This run uses the IHP SG13G2 PDK with a modified .lib file. The gates' delay, capacitance and power values were changed, so the results differ from those of the original IHP SG13G2. The other PDK files (.lef, .gds, wire RC) are unchanged.

==> config.mk <==
export PLATFORM = ihp-sg13g2
export DESIGN_NAME = bus_arbiter_rr
export DESIGN_NICKNAME = d
export VERILOG_FILES = /design/src/rtl/bus_arbiter_rr.sv
export SDC_FILE = /design/constraint.sdc
export NUM_CORES = 1
export LEC_CHECK = 0
export BUFFER_PORTS_ARGS = -buffer_cell sg13g2_buf_4
export CORE_AREA = 20 20 83 86
export CTS_CLUSTER_DIAMETER = 100
export DETAILED_ROUTE_END_ITERATION = 6
export DIE_AREA = 0 0 103 106
export GPL_TIMING_DRIVEN = 0
export HOLD_SLACK_MARGIN = 0.06
export LIB_FILES = /design/modified/sg13g2_stdcell_typ_1p20V_25C.lib
export PLACE_DENSITY = 0.75
export SKIP_CTS_REPAIR_TIMING = 1
export SLEW_MARGIN = 0
export SYNTH_ARGS = -nofsm -noshare
export SYNTH_HDL_FRONTEND = slang
export SYNTH_SLANG_ARGS = --single-unit
==> constraint.sdc <==
create_clock -name clk -period 1 [get_ports clk]
set_input_delay 0.15 -clock clk [delete_from_list [all_inputs] [get_ports clk]]
set_output_delay 0.15 -clock clk [all_outputs]
set_load 0.01 [all_outputs]
==> src/rtl/bus_arbiter_rr.sv <==
// Round-robin arbiter for the quad-core shared memory bus.
// Grants one core at a time for exactly one memory transaction. The transaction
// ends on mem_ready, or is aborted by a watchdog if memory does not answer within
// TIMEOUT cycles. An optional one-cycle turnaround separates successive grants.
// Every output comes straight from a register.
module bus_arbiter_rr #(
  parameter int TIMEOUT    = 16,  // max cycles a grant waits for mem_ready (>= 2)
  parameter int TURNAROUND = 1    // 1: idle cycle between grants, 0: back-to-back
) (
  input  logic       clk,
  input  logic       rst,
  input  logic [3:0] req,
  input  logic       mem_ready,
  output logic [3:0] grant,
  output logic [1:0] gnt_id,
  output logic       busy,
  output logic [3:0] done,
  output logic       timeout_err
);

  // Timer width covers TIMEOUT-1 with headroom, so it saturates instead of wrapping.
  localparam int TW = $clog2(TIMEOUT) + 1;
  localparam logic [TW-1:0] TIMER_LAST = TW'(TIMEOUT - 1);
  localparam logic [TW-1:0] TIMER_MAX  = '1;

  typedef enum logic [1:0] {
    IDLE = 2'd0,
    BUSY = 2'd1,
    TURN = 2'd2
  } state_t;

  state_t        state_q, state_d;
  logic [3:0]    grant_q, grant_d;
  logic [1:0]    gnt_id_q, gnt_id_d;
  logic          busy_q, busy_d;
  logic [3:0]    done_q, done_d;
  logic          timeout_err_q, timeout_err_d;
  logic [TW-1:0] timer_q, timer_d;
  logic [1:0]    last_q, last_d;

  // Winner search: last+1 has highest priority, last itself the lowest.
  // Iterating from lowest to highest priority lets the highest overwrite the rest.
  // Callers only use the result when r is non-zero.
  function automatic logic [1:0] pick_winner(input logic [3:0] r, input logic [1:0] last);
    logic [1:0] idx;
    logic [1:0] win;
    win = last;
    for (int k = 4; k >= 1; k--) begin
      idx = last + 2'(k);
      if (r[idx]) win = idx;
    end
    return win;
  endfunction

  // Winner among the current requests, measured from the core that was served last.
  logic [1:0] idle_winner;
  // Winner when re-arbitrating on completion: the finishing core becomes "last".
  logic [1:0] chain_winner;

  // Both winners are pure functions of inputs and registered state.
  always_comb begin
    idle_winner  = pick_winner(req, last_q);
    chain_winner = pick_winner(req, gnt_id_q);
  end

  // Next-state and next-output logic for the IDLE / BUSY / TURN controller.
  always_comb begin
    // NOTE: every variable gets a default before the case, so no path can leave
    // one unassigned and infer a latch.
    state_d       = state_q;
    grant_d       = grant_q;
    gnt_id_d      = gnt_id_q;
    busy_d        = busy_q;
    done_d        = 4'b0000;
    timeout_err_d = 1'b0;
    timer_d       = timer_q;
    last_d        = last_q;

    unique case (state_q)
      IDLE: begin
        if (req != 4'b0000) begin
          grant_d  = 4'b0001 << idle_winner;
          gnt_id_d = idle_winner;
          busy_d   = 1'b1;
          timer_d  = '0;
          state_d  = BUSY;
        end
      end

      BUSY: begin
        // Request changes are ignored while a transaction is in flight.
        if (timer_q != TIMER_MAX) timer_d = timer_q + 1'b1;

        if (mem_ready) begin
          // Completion takes priority over a watchdog expiry in the same cycle.
          done_d = grant_q;
          last_d = gnt_id_q;
          if (TURNAROUND == 0 && req != 4'b0000) begin
            grant_d  = 4'b0001 << chain_winner;
            gnt_id_d = chain_winner;
            busy_d   = 1'b1;
            timer_d  = '0;
            state_d  = BUSY;
          end else begin
            grant_d = 4'b0000;
            busy_d  = 1'b0;
            state_d = (TURNAROUND != 0) ? TURN : IDLE;
          end
        end else if (timer_q == TIMER_LAST) begin
          // Watchdog abort: the core loses its slot and goes to the back of the rotation.
          timeout_err_d = 1'b1;
          last_d        = gnt_id_q;
          grant_d       = 4'b0000;
          busy_d        = 1'b0;
          state_d       = (TURNAROUND != 0) ? TURN : IDLE;
        end
      end

      TURN: begin
        state_d = IDLE;
      end

      default: begin
        state_d = IDLE;
        grant_d = 4'b0000;
        busy_d  = 1'b0;
      end
    endcase
  end

  // State and output registers; reset drops any grant immediately.
  always_ff @(posedge clk or posedge rst) begin
    if (rst) begin
      state_q       <= IDLE;
      grant_q       <= 4'b0000;
      gnt_id_q      <= 2'd0;
      busy_q        <= 1'b0;
      done_q        <= 4'b0000;
      timeout_err_q <= 1'b0;
      timer_q       <= '0;
      last_q        <= 2'd3;  // core 0 wins the first arbitration
    end else begin
      // NOTE: sequential state uses non-blocking assignments so all registers
      // update together from the values present before the edge.
      state_q       <= state_d;
      grant_q       <= grant_d;
      gnt_id_q      <= gnt_id_d;
      busy_q        <= busy_d;
      done_q        <= done_d;
      timeout_err_q <= timeout_err_d;
      timer_q       <= timer_d;
      last_q        <= last_d;
    end
  end

  assign grant       = grant_q;
  assign gnt_id      = gnt_id_q;
  assign busy        = busy_q;
  assign done        = done_q;
  assign timeout_err = timeout_err_q;

endmodule
==> ihp-sg13g2_excerpts/config.mk <==
# From ihp-sg13g2/config.mk (excerpt)
# A value set with ?= is a default, which the design's own settings replace.
export DONT_USE_CELLS += \
sg13g2_lgcp_1 \
sg13g2_sighold \
sg13g2_slgcp_1 \
sg13g2_dfrbp_2
export CORE_MARGIN ?= 17.5
export PLACE_DENSITY ?= 0.65
export MIN_ROUTING_LAYER    ?= Metal2
export MAX_ROUTING_LAYER    ?= Metal5
==> ihp-sg13g2_excerpts/tech.lef <==
# From ihp-sg13g2/lef/sg13g2_tech.lef (excerpt)
LAYER Metal1
  TYPE ROUTING ;
  DIRECTION HORIZONTAL ;
  PITCH 0.42 ;
  WIDTH 0.16 ;
END Metal1
LAYER Metal2
  TYPE ROUTING ;
  DIRECTION VERTICAL ;
  PITCH 0.48 ;
  WIDTH 0.20 ;
END Metal2
LAYER Metal3
  TYPE ROUTING ;
  DIRECTION HORIZONTAL ;
  PITCH 0.42 ;
  WIDTH 0.20 ;
END Metal3
LAYER Metal4
  TYPE ROUTING ;
  DIRECTION VERTICAL ;
  PITCH 0.48 ;
  WIDTH 0.20 ;
END Metal4
LAYER Metal5
  TYPE ROUTING ;
  DIRECTION HORIZONTAL ;
  PITCH 0.42 ;
  WIDTH 0.20 ;
END Metal5
# From ihp-sg13g2/lef/sg13g2_stdcell.lef (excerpt)
SITE CoreSite
  CLASS CORE ;
  SIZE 0.48 BY 3.78 ;
END CoreSite
==> ihp-sg13g2_excerpts/setRC.tcl <==
# From ihp-sg13g2/setRC.tcl (excerpt)
# Resistance in kohm and capacitance in pF, per um of wire. Final timing uses extracted values instead.
set_layer_rc -layer Metal2 -resistance 2.53519E-03 -capacitance 1.69121E-04
set_layer_rc -layer Metal3 -resistance 1.54329E-03 -capacitance 1.82832E-04
set_layer_rc -layer Metal4 -resistance 6.31424E-04 -capacitance 1.66454E-04
set_layer_rc -layer Metal5 -resistance 6.84051E-04 -capacitance 8.57431E-05
set_wire_rc -signal -resistance 2.07259E-03 -capacitance 1.73072E-04
set_wire_rc -clock -resistance 2.48603E-03 -capacitance 1.44812E-04
==> ihp-sg13g2_excerpts/modified/cells.lib <==
/* Modified .lib (not the original IHP SG13G2 values) */
/* Excerpt of the modified library that the flow read. Cells: for some kinds of gate, the type with
   the most instances after synthesis of the first run. It also covers part of the worst setup path
   after synthesis of the first run. Delay tables are given for some arcs of that path, cut to the
   rows and columns near its slews and loads. Of an arc's conditions, only those that set its delay
   on the path are kept. Further tables are examples, with their first few index points only. Other
   cells, attributes and tables are omitted. */
/* /design/modified/sg13g2_stdcell_typ_1p20V_25C.lib (modified) */
library (sg13g2_stdcell_typ_1p20V_25C) {
  delay_model : table_lookup;
  capacitive_load_unit (1,pf);
  leakage_power_unit : "1pW";
  time_unit : "1ns";
  voltage_unit : "1V";
  input_threshold_pct_fall : 50;
  input_threshold_pct_rise : 50;
  nom_voltage : 1.2;
  output_threshold_pct_fall : 50;
  output_threshold_pct_rise : 50;
  slew_lower_threshold_pct_fall : 20;
  slew_lower_threshold_pct_rise : 20;
  slew_upper_threshold_pct_fall : 80;
  slew_upper_threshold_pct_rise : 80;
  power_lut_template (POWER_7x7ds1) {
    variable_1 : input_transition_time;
    variable_2 : total_output_net_capacitance;
  }
  lu_table_template (TIMING_DELAY_7x7ds1) {
    variable_1 : input_net_transition;
    variable_2 : total_output_net_capacitance;
  }
  power_lut_template (passive_POWER_7x1ds1) {
    variable_1 : input_transition_time;
  }
  cell (sg13g2_a21o_1) {
    area : 12.7008;
    cell_leakage_power : 213.7;
    pin (X) {
      direction : "output";
      function : "((A1*A2)+B1)";
      timing () {
        related_pin : "A1";
        timing_sense : positive_unate;
        timing_type : combinational;
        cell_rise (TIMING_DELAY_7x7ds1) {
          index_1 ("0.0186, 0.0966, 0.174");
          index_2 ("0.001, 0.0234");
          values ( \
            "0.0864225, 0.162062", \
            "0.124808, 0.200581", \
            "0.152012, 0.228986" \
          );
        }
      }
    }
    pin (A1) {
      direction : "input";
      capacitance : 0.00214689;
    }
    pin (A2) {
      direction : "input";
      capacitance : 0.0022178;
    }
    pin (B1) {
      direction : "input";
      capacitance : 0.00207899;
    }
  }
  cell (sg13g2_and2_1) {
    area : 9.072;
    cell_leakage_power : 224.304;
    pin (X) {
      direction : "output";
      function : "(A*B)";
      timing () {
        related_pin : "A";
        timing_sense : positive_unate;
        timing_type : combinational;
        cell_rise (TIMING_DELAY_7x7ds1) {
          index_1 ("0.0186, 0.0966, 0.174");
          index_2 ("0.001, 0.0234");
          values ( \
            "0.0629826, 0.128328", \
            "0.0935628, 0.159833", \
            "0.11363, 0.180685" \
          );
        }
      }
      internal_power () {
        related_pin : "B";
        rise_power (POWER_7x7ds1) {
          index_1 ("0.0186, 0.0966");
          index_2 ("0.001, 0.0234, 0.039");
          values ( \
            "0.00858198, 0.00902399, 0.00902658", \
            "0.00831123, 0.00870691, 0.0088127" \
          );
        }
      }
    }
    pin (A) {
      direction : "input";
      capacitance : 0.00180522;
    }
    pin (B) {
      direction : "input";
      capacitance : 0.00180065;
    }
  }
  cell (sg13g2_buf_8) {
    area : 23.5872;
    cell_leakage_power : 1482.36;
    pin (X) {
      direction : "output";
      function : "A";
      timing () {
        related_pin : "A";
        timing_sense : positive_unate;
        timing_type : combinational;
        cell_rise (TIMING_DELAY_7x7ds1) {
          index_1 ("0.0186, 0.0966");
          index_2 ("0.001, 0.1872");
          values ( \
            "0.0854817, 0.196928", \
            "0.143328, 0.256573" \
          );
        }
      }
    }
    pin (A) {
      direction : "input";
      capacitance : 0.00591039;
    }
  }
  cell (sg13g2_dfrbpq_1) {
    area : 48.9888;
    cell_leakage_power : 990.401;
    pin (Q) {
      direction : "output";
      function : "IQ";
      timing () {
        related_pin : "CLK";
        timing_sense : non_unate;
        timing_type : rising_edge;
        cell_rise (TIMING_DELAY_7x7ds1) {
          index_1 ("0.0186, 0.0966");
          index_2 ("0.001, 0.0234");
          values ( \
            "0.192264, 0.272514", \
            "0.238476, 0.319433" \
          );
        }
      }
    }
    pin (CLK) {
      direction : "input";
      capacitance : 0.00285277;
      internal_power () {
        rise_power (passive_POWER_7x1ds1) {
          index_1 ("0.0186, 0.0966");
          values ( \
            "0.0118201, 0.0114067" \
          );
        }
      }
    }
    pin (D) {
      direction : "input";
      capacitance : 0.00146221;
    }
    pin (RESET_B) {
      direction : "input";
      capacitance : 0.00523926;
    }
    ff (IQ,IQN) {
      clear : "RESET_B'";
      clocked_on : "CLK";
      next_state : "D";
    }
  }
  cell (sg13g2_inv_1) {
    area : 5.4432;
    cell_leakage_power : 130.417;
    pin (Y) {
      direction : "output";
      function : "!(A)";
      timing () {
        related_pin : "A";
        timing_sense : negative_unate;
        timing_type : combinational;
        cell_rise (TIMING_DELAY_7x7ds1) {
          index_1 ("0.0186, 0.0966, 0.174");
          index_2 ("0.001, 0.0234");
          values ( \
            "0.027968, 0.11546", \
            "0.0541734, 0.173235", \
            "0.0672646, 0.219001" \
          );
        }
      }
    }
    pin (A) {
      direction : "input";
      capacitance : 0.00272408;
    }
  }
  cell (sg13g2_mux2_1) {
    area : 18.144;
    cell_leakage_power : 652.798;
    pin (X) {
      direction : "output";
      function : "(!S*A0)+(S*A1)";
      timing () {
        related_pin : "S";
        timing_sense : negative_unate;
        timing_type : combinational;
        when : "(A0 * !A1)";
        cell_rise (TIMING_DELAY_7x7ds1) {
          index_1 ("0.0186, 0.0966");
          index_2 ("0.001, 0.0234");
          values ( \
            "0.12134, 0.194044", \
            "0.156306, 0.229119" \
          );
        }
      }
    }
    pin (A0) {
      direction : "input";
      capacitance : 0.00205761;
    }
    pin (A1) {
      direction : "input";
      capacitance : 0.00213461;
    }
    pin (S) {
      direction : "input";
      capacitance : 0.00373723;
    }
  }
  cell (sg13g2_nand3_1) {
    area : 9.072;
    cell_leakage_power : 147.342;
    pin (Y) {
      direction : "output";
      function : "!(A*B*C)";
    }
    pin (A) {
      direction : "input";
      capacitance : 0.00221742;
    }
    pin (B) {
      direction : "input";
      capacitance : 0.00231731;
    }
    pin (C) {
      direction : "input";
      capacitance : 0.00229396;
    }
  }
  cell (sg13g2_nand4_1) {
    area : 10.8864;
    pin (Y) {
      direction : "output";
      function : "!(A*B*C*D)";
      timing () {
        related_pin : "D";
        timing_sense : negative_unate;
        timing_type : combinational;
        cell_fall (TIMING_DELAY_7x7ds1) {
          index_1 ("0.0186, 0.0966, 0.174");
          index_2 ("0.001, 0.0234");
          values ( \
            "0.0945702, 0.297415", \
            "0.124025, 0.330583", \
            "0.14421, 0.357317" \
          );
        }
      }
    }
    pin (A) {
      direction : "input";
      capacitance : 0.00221069;
    }
    pin (B) {
      direction : "input";
      capacitance : 0.00231796;
    }
    pin (C) {
      direction : "input";
      capacitance : 0.00233238;
    }
    pin (D) {
      direction : "input";
      capacitance : 0.00230949;
    }
  }
  cell (sg13g2_nor2_2) {
    area : 10.8864;
    pin (Y) {
      direction : "output";
      function : "!(A+B)";
      timing () {
        related_pin : "B";
        timing_sense : negative_unate;
        timing_type : combinational;
        cell_rise (TIMING_DELAY_7x7ds1) {
          index_1 ("0.0186, 0.0966, 0.174");
          index_2 ("0.001, 0.0234");
          values ( \
            "0.0354094, 0.113222", \
            "0.0588068, 0.151896", \
            "0.0708464, 0.184239" \
          );
        }
      }
    }
    pin (A) {
      direction : "input";
      capacitance : 0.00412036;
    }
    pin (B) {
      direction : "input";
      capacitance : 0.00397907;
    }
  }
  cell (sg13g2_nor3_1) {
    area : 9.072;
    cell_leakage_power : 123.609;
    pin (Y) {
      direction : "output";
      function : "!(A+B+C)";
    }
    pin (A) {
      direction : "input";
      capacitance : 0.0021378;
    }
    pin (B) {
      direction : "input";
      capacitance : 0.0021458;
    }
    pin (C) {
      direction : "input";
      capacitance : 0.00205812;
    }
  }
  cell (sg13g2_o21ai_1) {
    area : 9.072;
    cell_leakage_power : 219.087;
    pin (Y) {
      direction : "output";
      function : "!((A1+A2)*B1)";
      timing () {
        related_pin : "A2";
        timing_sense : negative_unate;
        timing_type : combinational;
        cell_fall (TIMING_DELAY_7x7ds1) {
          index_1 ("0.0186, 0.0966");
          index_2 ("0.001, 0.0234");
          values ( \
            "0.0349969, 0.118969", \
            "0.0556834, 0.150179" \
          );
        }
      }
      internal_power () {
        related_pin : "B1";
        rise_power (POWER_7x7ds1) {
          index_1 ("0.0186, 0.0966");
          index_2 ("0.001, 0.0234");
          values ( \
            "0.00179519, 0.00233957", \
            "0.00163261, 0.00208938" \
          );
        }
      }
    }
    pin (A1) {
      direction : "input";
      capacitance : 0.00266352;
    }
    pin (A2) {
      direction : "input";
      capacitance : 0.00263907;
    }
    pin (B1) {
      direction : "input";
      capacitance : 0.00253561;
    }
  }
  cell (sg13g2_or2_1) {
    area : 9.072;
    cell_leakage_power : 236.684;
    pin (X) {
      direction : "output";
      function : "(A+B)";
      timing () {
        related_pin : "A";
        timing_sense : positive_unate;
        timing_type : combinational;
        cell_rise (TIMING_DELAY_7x7ds1) {
          index_1 ("0.0186, 0.0966");
          index_2 ("0.001, 0.0234, 0.039");
          values ( \
            "0.0569304, 0.123564, 0.167432", \
            "0.0944657, 0.161628, 0.205549" \
          );
        }
      }
    }
    pin (A) {
      direction : "input";
      capacitance : 0.00234531;
    }
    pin (B) {
      direction : "input";
      capacitance : 0.00218226;
    }
  }
  cell (sg13g2_xor2_1) {
    area : 14.5152;
    cell_leakage_power : 452.802;
    pin (X) {
      direction : "output";
      function : "(A^B)";
      timing () {
        related_pin : "A";
        timing_sense : non_unate;
        timing_type : combinational;
        cell_rise (TIMING_DELAY_7x7ds1) {
          index_1 ("0.0186, 0.0966");
          index_2 ("0.001, 0.0234, 0.039");
          values ( \
            "0.0516791, 0.167787, 0.247309", \
            "0.0768588, 0.196915, 0.276696" \
          );
        }
      }
    }
    pin (A) {
      direction : "input";
      capacitance : 0.00528565;
    }
    pin (B) {
      direction : "input";
      capacitance : 0.00472476;
    }
  }
}
# results with the modified .lib
After elaboration in Yosys (flattened, before gate mapping)
Cells that the tools add are included.
{"block": "totals", "elab_cells": 64, "output_inout_bits": 12, "reg_bits": 21}
{"block": "classes", "n_eq_ne": 7, "shifts": 1, "n_bitwise": 1, "n_mux": 31, "magnitude_cmp": 3, "add_sub_neg": 4, "n_reduce_logical": 9}
{"operator": "4-bit 2-to-1 mux", "count": 5}
{"operator": "2-bit 2-to-1 mux", "count": 8}
{"operator": "4-bit case mux with 3 select lines", "count": 1}
{"operator": "5-bit 2-to-1 mux", "count": 2}
{"operator": "5-bit case mux with 2 select lines", "count": 1}
{"operator": "2-bit by 3-bit less-than comparator with 1-bit output, second input constant", "count": 3}
{"operator": "1-bit 2-to-1 mux", "count": 9}
{"operator": "1-bit binary-select mux with 2-bit select", "count": 3}
{"operator": "2-bit AND reduction", "count": 3}
{"operator": "3-bit AND reduction", "count": 2}
{"operator": "5-bit by 1-bit adder with 5-bit output, second input constant", "count": 1}
{"operator": "5-bit by 4-bit == test with 1-bit output, second input constant", "count": 1}
{"operator": "5-bit inequality test, second input constant", "count": 1}
{"operator": "2-bit adder, second input constant", "count": 2}
{"operator": "2-bit inequality test, second input constant", "count": 2}
{"operator": "2-bit case mux with 2 select lines", "count": 1}
{"operator": "2-bit nonzero test", "count": 2}
{"operator": "4-bit nonzero test", "count": 1}
{"operator": "1-bit by 2-bit left shift with 4-bit output, first input constant", "count": 1}
{"operator": "3-bit inequality test, second input constant", "count": 1}
{"operator": "1-bit case mux with 3 select lines", "count": 1}
{"operator": "2-bit by 1-bit adder with 2-bit output, second input constant", "count": 1}
{"operator": "2-bit by 1-bit == test with 1-bit output, second input constant", "count": 1}
{"operator": "2-bit == test, second input constant", "count": 1}
{"operator": "other kinds (2)", "count": 2}

Logic depth before layout (Yosys ltp)
Gate-level depths: netlist of the first run.
{"block": "logic_depth", "word_depth": 9, "ltp_mapped": 5, "mapped_depth_nobuf": 4}

Worst setup path before layout of the first run
Ideal clock, no wire load.
{"block": "synth_timing", "kind": "register to register", "from": "reg timer_q[0]", "to": "reg last_q[1]", "path_stages_with_launch": 5, "required_time_ns": 0.854, "arrival_ns": 0.735, "path_slack_ns": 0.119, "period_less_slack_ns": 0.881, "n_path_buf": 0, "cell_sequence": "dfrbpq_1 > nand4_1 > nor2_2 > o21ai_1 > mux2_1"}
{"block": "synth_via", "elab_chain_cells": 3}
{"element": "start, declared", "line": "38", "text": "logic [TW-1:0] timer_q, timer_d;"}
{"element": "start signal, assigned", "line": "151", "text": "timer_q <= timer_d;"}
{"element": "5-bit by 4-bit == test with 1-bit output", "line": "109", "text": "end else if (timer_q == TIMER_LAST) begin"}
{"element": "2-bit nonzero test (no source line)"}
{"element": "2-bit AND reduction (no source line)"}
{"element": "end signal, assigned", "line": "152", "text": "last_q <= last_d;"}
{"element": "end, declared", "line": "39", "text": "logic [1:0] last_q, last_d;"}
No other way between the ends.
A chain may end at the register's enable or synchronous reset.

Worst setup path after layout of the first run
{"block": "layout_timing", "from": "reg timer_q[1]", "to": "reg last_q[1]"}
The elaborated chain is that of the path after synthesis.

Cells and area after synthesis of the first run, for the excerpt's cell types
{"cell_type": "dfrbpq_1", "count": 21, "area_um2": 1028.8}
{"cell_type": "o21ai_1", "count": 12, "area_um2": 108.9}
{"cell_type": "and2_1", "count": 7, "area_um2": 63.5}
{"cell_type": "nand3_1", "count": 7, "area_um2": 63.5}
{"cell_type": "inv_1", "count": 5, "area_um2": 27.2}
{"cell_type": "a21o_1", "count": 4, "area_um2": 50.8}
{"cell_type": "mux2_1", "count": 3, "area_um2": 54.4}
{"cell_type": "nor3_1", "count": 3, "area_um2": 27.2}
{"cell_type": "or2_1", "count": 3, "area_um2": 27.2}
{"cell_type": "buf_8", "count": 1, "area_um2": 23.6}
{"cell_type": "xor2_1", "count": 1, "area_um2": 14.5}
{"cell_type": "nand4_1", "count": 1, "area_um2": 10.9}
{"cell_type": "nor2_2", "count": 1, "area_um2": 10.9}
{"cell_type": "types not in the excerpt (12)", "count": 25, "area_um2": 261.2}
{"cell_type": "total", "count": 94, "area_um2": 1772.6}

Cell delays on the worst setup path before layout of the first run
Ideal clock, no wire load.
{"block": "synth_path_start", "kind": "register to register", "launch_clk_at_ns": 0.0000}
{"cell_type": "dfrbpq_1", "pins": "CLK->Q", "edge_in_out": "rise->rise", "input_slew_ns": 0.0000, "fanout": 6, "load_pF": 0.0134, "cell_delay_ns": 0.2256, "out_arrival_ns": 0.2256}
{"cell_type": "nand4_1", "pins": "D->Y", "edge_in_out": "rise->fall", "input_slew_ns": 0.0797, "fanout": 3, "load_pF": 0.0086, "cell_delay_ns": 0.1876, "out_arrival_ns": 0.4132}
{"cell_type": "nor2_2", "pins": "B->Y", "edge_in_out": "fall->rise", "input_slew_ns": 0.1528, "fanout": 2, "load_pF": 0.0055, "cell_delay_ns": 0.0893, "out_arrival_ns": 0.5026}
{"cell_type": "o21ai_1", "pins": "A2->Y", "edge_in_out": "rise->fall", "input_slew_ns": 0.0728, "fanout": 3, "load_pF": 0.0101, "cell_delay_ns": 0.0864, "out_arrival_ns": 0.5889}
{"cell_type": "mux2_1", "pins": "S->X", "edge_in_out": "fall->rise", "input_slew_ns": 0.0709, "fanout": 1, "load_pF": 0.0014, "cell_delay_ns": 0.1463, "out_arrival_ns": 0.7352}
{"block": "synth_capture", "arrival_ns": 0.7352, "required_time_ns": 0.8539, "path_slack_ns": 0.1187}

# results with the modified .lib
==> impl_results.md, run 1 <==
* Status: complete, but fails checks
* CP peak stage delay at 280 ps
* Dpl cell area at 2060 sq um
* Global placement routability congestion at 0.484
* Crit path depth at 4
* Pre-CTS setup slack at -227 ps
* Max-cap viol count at 0
* Worst hold slack at 119 ps
* Internal power at 0.00240 W
* Post-route DRC at 0
* Metal3 GRT Util at 6.22%
* I/O pins at 19
* Comb power frac at 32.0%
* CP Launch Type: register
* Most common cell after layout, fill and taps aside: buf_4
* Post-synthesis sequential area ratio at 58.0%
* CP endpoint kind: register
* Cell Pwr Density at 1390 nW/um^2
* CTS tree: done
* Clock share of power at 11.9%
* Synthesized Nets at 101
* Layout cell share with drive strength beyond 1 at 28.3%
* Arrival time worst endpoint at 1240 ps
* CP bufs+invs at 0
* Longest Clk Path Bufs at 2
* Sw Share at between 20% and 30%
* Drt total wl at around 3.1 mm
* IO Port Bufs at 18
* Final-stage net count at 133
* GR Overflow Total at 0
* Fin crit period at roughly 1000 ps
* Syn Inst Count at 94
* Clock buffer count from CTS at 5
* Kind of critical path: reg2reg
* Initial antenna violation count at 0
* Max FO, Critical Path at 4
* First-pass GRT wire length at 4.70 mm
* GRT Total Usage at ~4.1%
* Synthesized area per cell at 18.9 sq um
* Hold Path Class: in2reg
* CORE AREA at 3770 sq um
* Metal4 global-route usage at 0.0460%
* Distinct cells, synth at 25
* Peak supply drop at 11.4 mV
* Grt peak-use layer: Metal2
* Worst EP required at 1200 ps
* Setup TNS after final layout at -81.9 ps
* Setup violations, final at 2
* DRT antenna net count at 0
* Die height at 106 um
* Synth Cell Area at 1770 sq um
* Dpl hpwl at approximately 2.3 mm
* Crit share post-route at 104%
* WL/cell at 24.4 um
* H-tree levels at 2
* Cell row count at 16
* Slew Limit Headroom at 86.2%
* WHS Path Cells at 3
* Slew @ Worst Pin at around 350 ps
* Hold Fails Final Rpt at 0
* Failing checks: setup timing
* Area grow syn2layout at 23.1%
* PnR worst setup slack at -42.0 ps
* Vias in the first global route at 764
* Fmax at 960 MHz
* Root Buffer: buf_2
* Power consumption at 0.00304 W
* Clock transition at path regs at 110 ps
* Leakage at 231 nW
* Drt pass-1 iters at 4
* NetSw at 0.000635 W
* Max-fanout violation count at 0
* Synth Register Bits at 21
* DR vias at ~830
* Starting density of the core at between 40 and 50%
* CP top delay family: simple AND/OR/NAND/NOR gates
* Max Slew Vio Count at 0
* Number of diodes at 0
* Sequential share of power at 56.1%
* Syn. warnings at 1
* Die X at just over 100 um
* Area of the die at between 10000 and 15000 sq um
* DR iter-0 viols at 95
* Via-per-instance ratio at approximately 6.5
* Most frequent cells in the layout: buf_4 (18), dfrbpq_1 (14), o21ai_1 (12)
* Taps Inserted at 0
* Critical-path cell list: nand4_1 > nor2_2 > o21ai_1 > mux2_1
* Fin area at roughly 2200 sq um
* Setup Skew at approximately 17 ps
* Clock latency at the later pin of the worst-skew pair at 330 ps
* Pin count of the biggest net entering global routing at 9
* Critical-path cell with the highest stage delay: dfrbpq_2
* CTS Sinks at 21
* RSZ-0062 raised after global routing: true
* GR Util Metal2 at 11.0%
* R2r worst-path depth at 4
-- power by group through the flow --
stage | Combinational (W) | Clock, W | Sequential [W]
global placement | 0.000856 | 0 | 0.00171
global route | 0.00106 | 0.000406 | 0.00172
finish | 0.000971 | 0.000362 | 0.00170
detailed placement | 0.000878 | 0 | 0.00172
CTS | 0.000889 | 0.000370 | 0.00169
floorplan | 0.000512 | 0 | 0.00172
-- registers in the layout, summed over array words and instances, names as in the netlist --
register,flops
gnt_id,2
done,4
grant,4
timer_q,5
busy,1
last_q,2
timeout_err,1
state_q,2
-- metrics by stage --
stage                     std cells  utilization [%]
final                           127             57.8
after floorplan                  94                -
after detailed placement        116             54.7
after global placement          112             53.9
after CTS                       124             56.3
after global routing            127             57.8
-- routing by layer --
layer   vias up  routed length (um)
Metal5        -                   8
Metal2      376                1580
Metal1      407                   -
Metal3       40                1350
Metal4        4                 158
-- worst paths after layout --
| kind | from | to | slack (ps) |
|---|---|---|---|
| worst max register to register | timer_q[1]$_DFFE_PP0P_ | last_q[1]$_DFFE_PP1P_ | -40 |
| worst max-delay path | timer_q[1]$_DFFE_PP0P_ | last_q[1]$_DFFE_PP1P_ | -40 |
| max in group asynchronous | rst | done[2]$_DFF_PP0_ | 420 |
| worst min register to register | grant[3]$_DFFE_PP0P_ | done[3]$_DFF_PP0_ | 370 |
| min in group asynchronous | rst | timer_q[4]$_DFFE_PP0P_ | 390 |
| worst min-delay path | mem_ready | done[0]$_DFF_PP0_ | 120 |
-- Yosys cell counts --
cell | n | area, sq um
a21o_1 | 4 | 50.8
a21oi_1 | 2 | 18.1
a22oi_1 | 1 | 10.8
and2_1 | 7 | 63.5
and3_1 | 1 | 12.7
and4_1 | 2 | 29.0
buf_8 | 1 | 23.6
dfrbpq_1 | 21 | 1030
inv_1 | 5 | 27.2
mux2_1 | 3 | 54.4
nand2_1 | 6 | 43.5
nand2b_1 | 4 | 36.3
nand3_1 | 7 | 63.5
nand3b_1 | 2 | 25.4
nand4_1 | 1 | 10.9
nor2_1 | 1 | 7.26
nor2_2 | 1 | 10.9
nor2b_1 | 2 | 18.1
nor2b_2 | 1 | 12.7
nor3_1 | 3 | 27.2
nor4_2 | 1 | 21.8
o21ai_1 | 12 | 109
or2_1 | 3 | 27.2
or3_1 | 2 | 25.4
xor2_1 | 1 | 14.5
-- cells by family after synthesis --
| kind of cell | Yosys count | synth area share (%) |
|---|---|---|
| AOI/OAI and AO/OA | 19 | 10.6 |
| xor gates and xnor gates | 1 | 0.819 |
| buffers and inverters | 6 | 2.87 |
| DFF | 21 | 58.0 |
| muxes | 3 | 3.07 |
| and+or+nand+nor | 44 | 24.6 |
-- area by class of cell --
class | count | area [sq um]
timing repair buffer | 25 | 328
clock inverter | 3 | 16.3
clock buffer | 5 | 45.4
sequential | 21 | 1040
fill | 204 | 1590
inverter | 5 | 27.2
multi-input combinational | 67 | 700
buffer | 1 | 23.6
-- worst register-to-register path: stages (launching register included) --
cell	delay (ps)
dfrbpq_2	280
nand4_1	210
nor2_2	120
o21ai_1	130
mux2_1	170
Power figures use the tool's default switching activity.
==> run 2: changes to the inputs <==
--- a/config.mk
+++ b/config.mk
@@ -13,7 +13,7 @@
 export GPL_TIMING_DRIVEN = 0
 export HOLD_SLACK_MARGIN = 0.06
 export LIB_FILES = /design/modified/sg13g2_stdcell_typ_1p20V_25C.lib
-export PLACE_DENSITY = 0.75
+export PLACE_DENSITY = 0.72
 export SKIP_CTS_REPAIR_TIMING = 1
 export SLEW_MARGIN = 0
 export SYNTH_ARGS = -nofsm -noshare
==> constraint.sdc (replaced) <==
create_clock -name clk -period 1.2 [get_ports clk]
set_input_delay 0.18 -clock clk [delete_from_list [all_inputs] [get_ports clk]]
set_output_delay 0.18 -clock clk [all_outputs]
set_load 0.01 [all_outputs]
# results with the modified .lib
==> run 2 against run 1 <==
Effect of this change: clock skew decreased by 3.5 ps; combinational power decreased by 22%; worst hold slack improved by 23 ps; design area decreased by 2.2%; global-route usage increased by 0.27 points; wire length increased by 0.77%; clock power decreased by 18%; fmax decreased by 3.7%; largest power group unchanged; via count decreased by 8.9%; the run now ends clean; largest cell class unchanged; sequential share of layout area increased by 0.50 points.
==> impl_results.md, run 2 (same netlist as run 1, synthesis figures left out) <==
* Status: finished, final reports clean
* H-tree levels at 2 (unchanged)
* GR Overflow Total at 0 (unchanged)
* Max FO, Critical Path at 5 (+1)
* Clock latency at the later pin of the worst-skew pair at 320 ps (about the same)
* CORE AREA at 3770 sq um (unchanged)
* Max-cap viol count at 0 (unchanged)
* Fmax at 924 MHz (-3.7%)
* Cell Pwr Density at 1150 nW/um^2 (-17%)
* Final core occ at 56.5% (-1.3 points)
* Drt pass-1 iters at 4 (unchanged)
* Peak supply drop at 9.15 mV (-20%)
* Clock transition at path regs at 110 ps (about the same)
* Setup TNS after final layout at 0 ps (+81.9 ps)
* Area of the die at 10900 sq um (unchanged)
* DR vias at 753 (-8.9%)
* CP Launch Type: register
* Initial antenna violation count at 0 (unchanged)
* Max Slew Vio Count at 0 (unchanged)
* Clock buffer count from CTS at 5 (unchanged)
* Most frequent cells in the layout: dfrbpq_1 (21), buf_4 (18), o21ai_1 (12)
* WL/cell at 25.0 um (+2.4%)
* Die height at 106 um (unchanged)
* GRT Total Usage at 4.40% (+0.27 points)
* Max-fanout violation count at 0 (unchanged)
* Pin count of the biggest net entering global routing at 9 (unchanged)
* FF+latch area at 1030 sq um (-1.2%)
* Leakage at 229 nW (-0.75%)
* Post-route DRC at 0 (unchanged)
* Power consumption at 0.00246 W (-19%)
* Hold Path Class: in2reg
* Kind of critical path: reg2reg
* I/O pins at 19 (unchanged)
* CP endpoint kind: register
* Global placement routability congestion at 0.492 (+1.8%)
* Worst hold slack at 142 ps (+22.6 ps)
* Crit share post-route at 90.2% (-14 points)
* Die X at 103 um (unchanged)
* Cell row count at 16 (unchanged)
* CTS tree: done
* Layout cell share with drive strength beyond 1 at 22.4% (-5.9 points)
* Fillers at 212 (+3.9%)
* Max reg flops at 5 (unchanged)
* Setup Skew at 13.3 ps (-3.54 ps)
* Taps Inserted at 0 (unchanged)
* Number of diodes at 0 (unchanged)
* Longest Clk Path Bufs at 2 (unchanged)
* Slew Limit Headroom at 85.4% (-0.76 points)
* Starting density of the core at 47.0% (unchanged)
* Fin crit period at 1080 ps (+39.9 ps)
* CTS Sinks at 21 (unchanged)
* Area grow syn2layout at 20.4%
* Vias in the first global route at 792 (+3.7%)
* DRT antenna net count at 0 (unchanged)
* Multi-input logic area at 693 sq um (-1.0%)
* DR iter-0 viols at 50 (-47%)
* RSZ-0062 raised after global routing: false
* Placed Cells incl. Taps at 117 (+0.86%)
* Root Buffer: buf_2
* First-pass GRT wire length at 5.09 mm (+8.3%)
* Post-Layout Cell Count at 125 (-1.6%)
* Hold Fails Final Rpt at 0 (unchanged)
* Arrival time worst endpoint at 1270 ps (+30 ps)
* Drt total wl at 3.13 mm (+0.77%)
* Via-per-instance ratio at 6.02 (-7.5%)
* Dpl hpwl at 2.45 mm (+5.9%)
* Slew @ Worst Pin at 365 ps (+19.1 ps)
* Worst EP required at 1380 ps (+180 ps)
* IO Port Bufs at 18 (unchanged)
* Most common cell after layout, fill and taps aside: dfrbpq_1
* Setup violations, final at 0 (-2)
* Final-stage net count at 131 (-1.5%)
* Top reg by flops: timer_q
-- run 2: changes by cell type in the layout (fill, tap and decap cells not counted) --
cell / before / now
nor3_2: 1 / 0
buf_8: 2 / 1
nor3_1: 2 / 3
buf_2: 5 / 6
buf_1: 6 / 4
dfrbpq_2: 7 / 0
dfrbpq_1: 14 / 21
-- run 2: metrics by stage --
step	area, sq um	worst slack [ps]
after floorplan	1770	233
after global placement	2030	-41.9
after detailed placement	2070	-99.5
after CTS	2130	94.8
after global routing	2130	10.1
final	2130	118
-- run 2: layout make-up --
type,count,share of cell area (%)
Multi-Input combinational cell,67,32.5
Inverter,5,1.28
Buffer,1,1.11
Timing Repair Buffer,23,14.0
Clock buffer,5,2.13
Sequential cell,21,48.2
Clock inverter,3,0.765
-- run 2: final timing paths --
path,end,from,slack [ps],cells after the start
worst max-delay path,last_q[1]$_DFFE_PP1P_,timer_q[3]$_DFFE_PP0P_,120,4
worst min-delay path,done[2]$_DFF_PP0_,mem_ready,140,3
worst max register to register,last_q[1]$_DFFE_PP1P_,timer_q[3]$_DFFE_PP0P_,120,4
worst min register to register,done[1]$_DFF_PP0_,grant[1]$_DFFE_PP0P_,350,1
max in group asynchronous,done[3]$_DFF_PP0_,rst,410,4
min in group asynchronous,timer_q[4]$_DFFE_PP0P_,rst,290,3
-- run 2: worst max-delay path, stage by stage (launching register included) --
cell	delay [ps]
dfrbpq_1	310
nand4_1	230
nor2_2	120
o21ai_1	140
mux2_1	180
-- run 2: metal layers --
layer	routed length, um	vias up	GRT usage (%)
Metal5	0	-	0
Metal2	1740	324	12.1
Metal1	-	405	-
Metal3	1280	24	6.35
Metal4	105	0	0
-- run 2: where the power goes --
group,internal [W],switching (W),total (W)
Combinational,0.000478,0.000277,0.000755
Sequential,0.00131,0.0000948,0.00140
Clock,0.000145,0.000151,0.000296
Total,0.00193,0.000523,0.00246
==> run 3: changes to the inputs <==
--- a/config.mk
+++ b/config.mk
@@ -5,6 +5,7 @@
 export SDC_FILE = /design/constraint.sdc
 export NUM_CORES = 1
 export LEC_CHECK = 0
+export ABC_AREA = 1
 export BUFFER_PORTS_ARGS = -buffer_cell sg13g2_buf_4
 export CORE_AREA = 20 20 83 86
 export CTS_CLUSTER_DIAMETER = 100
@@ -13,7 +14,8 @@
 export GPL_TIMING_DRIVEN = 0
 export HOLD_SLACK_MARGIN = 0.06
 export LIB_FILES = /design/modified/sg13g2_stdcell_typ_1p20V_25C.lib
-export PLACE_DENSITY = 0.72
+export PLACE_DENSITY = 0.77
+export REMOVE_ABC_BUFFERS = 1
 export SKIP_CTS_REPAIR_TIMING = 1
 export SLEW_MARGIN = 0
 export SYNTH_ARGS = -nofsm -noshare
# results with the modified .lib
==> run 3 against run 2 <==
Effect of this change: the run now ends with setup timing unresolved; total power grew 15%; clock power shrank 1%; clock skew shrank 7.4 ps; sequential power is essentially flat; cell count grew 26%; area after synthesis grew 9.4%; wire length grew 4.4%; synthesized cell count grew 30%; highest routed layer unchanged.
==> impl_results.md, run 3 <==
* Die height at 106 um (unchanged)
* Initial antenna violation count at 0 (unchanged)
* WL/cell at 20.7 um (-17%)
* Area grow syn2layout at 21.3%
* Hold Path Class: in2reg
* Post-route DRC at 0 (unchanged)
* Internal power at 0.00211 W (+9.3%)
* Top reg by flops: timer_q
* Global placement routability congestion at 0.507 (+3.1%)
* Taps Inserted at 0 (unchanged)
* Critical-path cell with the highest stage delay: dfrbpq_2
* Post-synthesis sequential area ratio at 53.0% (-5.0 points)
* Cell Pwr Density at 1200 nW/um^2 (+4.0%)
* Ranking of synthesized cells by area: dfrbpq_1 (53%), nand2_1 (10%), o21ai_1 (5.1%)
* CORE AREA at 3770 sq um (unchanged)
* Setup violations, final at 1 (+1)
* Clock transition at path regs at 100 ps (about the same)
* Peak supply drop at 6.71 mV (-27%)
* Slew @ Worst Pin at 348 ps (-17.5 ps)
* H-tree levels at 2 (unchanged)
* Critical-path cell list: buf_8 > nand2_2 > o21ai_1 > nand2_1 > and2_1 > nand2_2 > xnor2_1 > buf_1 > o21ai_1
* Most common cell after layout, fill and taps aside: nand2_1
* Dpl hpwl at 2.51 mm (+2.6%)
* Sw Share at 25.0% (+3.7 points)
* HP Start: req[2]
* DR vias at 849 (+13%)
* DR iter-0 viols at 55 (+10%)
* Drt total wl at 3.26 mm (+4.4%)
* CP peak stage delay at 270 ps (-40 ps)
* Setup TNS after final layout at -36.8 ps (-36.8 ps)
* R2r setup slk at -40 ps (-150 ps)
* Drt pass-1 iters at 4 (unchanged)
* Max-cap viol count at 0 (unchanged)
* Top post-synthesis cells by count: nand2_1 (28), dfrbpq_1 (21), inv_1 (13)
* Post-Layout Cell Count at 158 (+26%)
* Synth Cell Area at 1940 sq um (+9.4%)
* Vias in the first global route at 859 (+8.5%)
* Leakage at 211 nW (-7.8%)
* Root Buffer: buf_2
* Comb power frac at 40.5% (+9.8 points)
* Sequential share of power at 49.1% (-8.1 points)
* Arrival time worst endpoint at 1400 ps (+130 ps)
* Fin crit period at 1240 ps (+155 ps)
* Kind of critical path: reg2reg
* CP bufs+invs at 2 (+2)
* Cell row count at 16 (unchanged)
* Layout cell share with drive strength beyond 1 at 29.7% (+7.3 points)
* Yosys top cell by area: dfrbpq_1
* Fin area at 2350 sq um (+10%)
* Status: complete, but fails checks
* CP Launch Type: register
* Crit share post-route at 103% (+13 points)
* Pre-CTS setup slack at -332 ps (-232 ps)
* CP top delay family: simple AND/OR/NAND/NOR gates
* Final-stage net count at 164 (+25%)
* Pin count of the biggest net entering global routing at 9 (unchanged)
* Setup Skew at 5.96 ps (-7.36 ps)
* Fmax at 809 MHz (-13%)
* Synth Register Bits at 21 (unchanged)
* Via-per-instance ratio at 5.37 (-11%)
* CP endpoint kind: register
* Max Slew Vio Count at 0 (unchanged)
* Reg2reg start: last_q[0]$_DFFE_PP1P_
* Hold endpoint: grant[3]$_DFFE_PP0P_
* Longest Clk Path Bufs at 2 (unchanged)
* Max reg flops at 5 (unchanged)
* Failing checks: setup timing
* Syn. warnings at 1 (unchanged)
* GRT Total Usage at 4.55% (+0.14 points)
* Ys flop type: dfrbpq_1
* WHS Path Cells at 7 (+4)
* DRT antenna net count at 0 (unchanged)
* Worst EP required at 1370 ps (about the same)
* Max FO, Critical Path at 8 (+3)
* Clock share of power at 10.4% (-1.7 points)
* Slew Limit Headroom at 86.1% (+0.70 points)
* First-pass GRT wire length at 5.26 mm (+3.3%)
* Syn Inst Count at 122 (+30%)
* Starting density of the core at 51.4% (+4.4 points)
* NetSw at 0.000705 W (+35%)
* Max-fanout violation count at 0 (unchanged)
* Distinct cells, synth at 21 (-16%)
* Area of the die at 10900 sq um (unchanged)
* Number of diodes at 0 (unchanged)
* Hold Fails Final Rpt at 0 (unchanged)
* GR Overflow Total at 0 (unchanged)
* Post-synth top area share at 53.0% (-5.0 points)
* Worst flop-to-flop path endpoint: gnt_id[0]$_DFFE_PP0P_
* Dpl cell area at 2160 sq um (+4.4%)
* Top-count cell post-synth: nand2_1
* CTS Sinks at 21 (unchanged)
* CTS tree: done
* PnR worst setup slack at -36.8 ps (-155 ps)
* Placed Cells incl. Taps at 142 (+21%)
* Synthesized area per cell at 15.9 sq um (-16%)
* Clock buffer count from CTS at 5 (unchanged)
* RSZ-0062 raised after global routing: true
* Clock latency at the later pin of the worst-skew pair at 310 ps (about the same)
* Most frequent cells in the layout: nand2_1 (22), dfrbpq_1 (18), buf_4 (18)
* I/O pins at 19 (unchanged)
* Die X at 103 um (unchanged)
* R2r worst-path depth at 9 (+5)
* IO Port Bufs at 18 (unchanged)
==> run 3: cell types whose count changed after synthesis, moves of 3 or more <==
cell and delta:
nand2_1 +22, nor2_1 +9, inv_1 +8, a21oi_1 +6
and2_1 -6, nand2_2 +4, a21o_1 -3, or2_1 -3
xnor2_1 +3
==> run 3: how the worst max path moves through the flow <==
stage / startpoint / to / slack, ps / cells past startpoint
final: last_q[0]$_DFFE_PP1P_ / gnt_id[0]$_DFFE_PP0P_ / -40 / 9
after global routing: last_q[0]$_DFFE_PP1P_ / gnt_id[0]$_DFFE_PP0P_ / -140 / 10
after CTS: last_q[0]$_DFFE_PP1P_ / grant[2]$_DFFE_PP0P_ / -390 / 10
after detailed placement: last_q[0]$_DFFE_PP1P_ / grant[2]$_DFFE_PP0P_ / -330 / 10
after global placement: last_q[0]$_DFFE_PP1P_ / grant[2]$_DFFE_PP0P_ / -90 / 9
after floorplan: last_q[0]$_DFFE_PP1P_ / grant[0]$_DFFE_PP0P_ / 110 / 9
==> run 3: layout make-up <==
cell class	count	area, sq um
fillers	194	1420
flip-flops and latches	21	1030
multi-input cells	86	804
repair buffers	30	376
inverters	13	78.0
clock buffers	5	45.4
clock inverters	3	16.3
==> run 3: cells by family (layout without fill, tap and decap cells) <==
logic type | count (synthesis) | in the layout | synth area share, %
multiplexers | 1 | 1 | 0.935
AO/OA/AOI/OAI | 22 | 22 | 11.0
XOR/XNOR | 4 | 4 | 2.99
flip-flops | 21 | 21 | 53.0
buffers and inverters | 15 | 51 | 7.20
AND/OR/NAND/NOR | 59 | 59 | 24.8
==> run 3: tightest hold or removal path: stages <==
cell and delay [ps]:
buf_4 90, nor2_2 70, o21ai_1 70, nand2_2 50
a21oi_2 60, nand3_1 50, nand2_1 50
==> run 3: power groups by stage <==
stage | logic (W) | registers (W) | clock network, W
2_1_floorplan | 0.000642 | 0.00142 | 0
3_3_place_gp | 0.000909 | 0.00142 | 0
3_5_place_dp | 0.000974 | 0.00141 | 0
4_1_cts | 0.000972 | 0.00139 | 0.000302
5_1_grt | 0.00126 | 0.00140 | 0.000332
6_report | 0.00114 | 0.00138 | 0.000292
==> run 3: metal layers <==
| metal | global-route usage [%] | vias up | routed length (um) |
|---|---|---|---|
| Metal5 | 0 | - | 0 |
| Metal4 | 0.184 | 0 | 73 |
| Metal3 | 6.32 | 17 | 1330 |
| Metal2 | 12.7 | 356 | 1860 |
| Metal1 | - | 476 | - |
==> run 3: stage by stage <==
stage | util, % | hold WS [ps] | total power (W)
2_1_floorplan | - | 251 | 0.00206
3_3_place_gp | 56.5 | 333 | 0.00233
3_5_place_dp | 57.3 | 335 | 0.00239
4_1_cts | 58.9 | 42.2 | 0.00266
5_1_grt | 62.4 | 307 | 0.00299
6_report | 62.4 | 325 | 0.00282
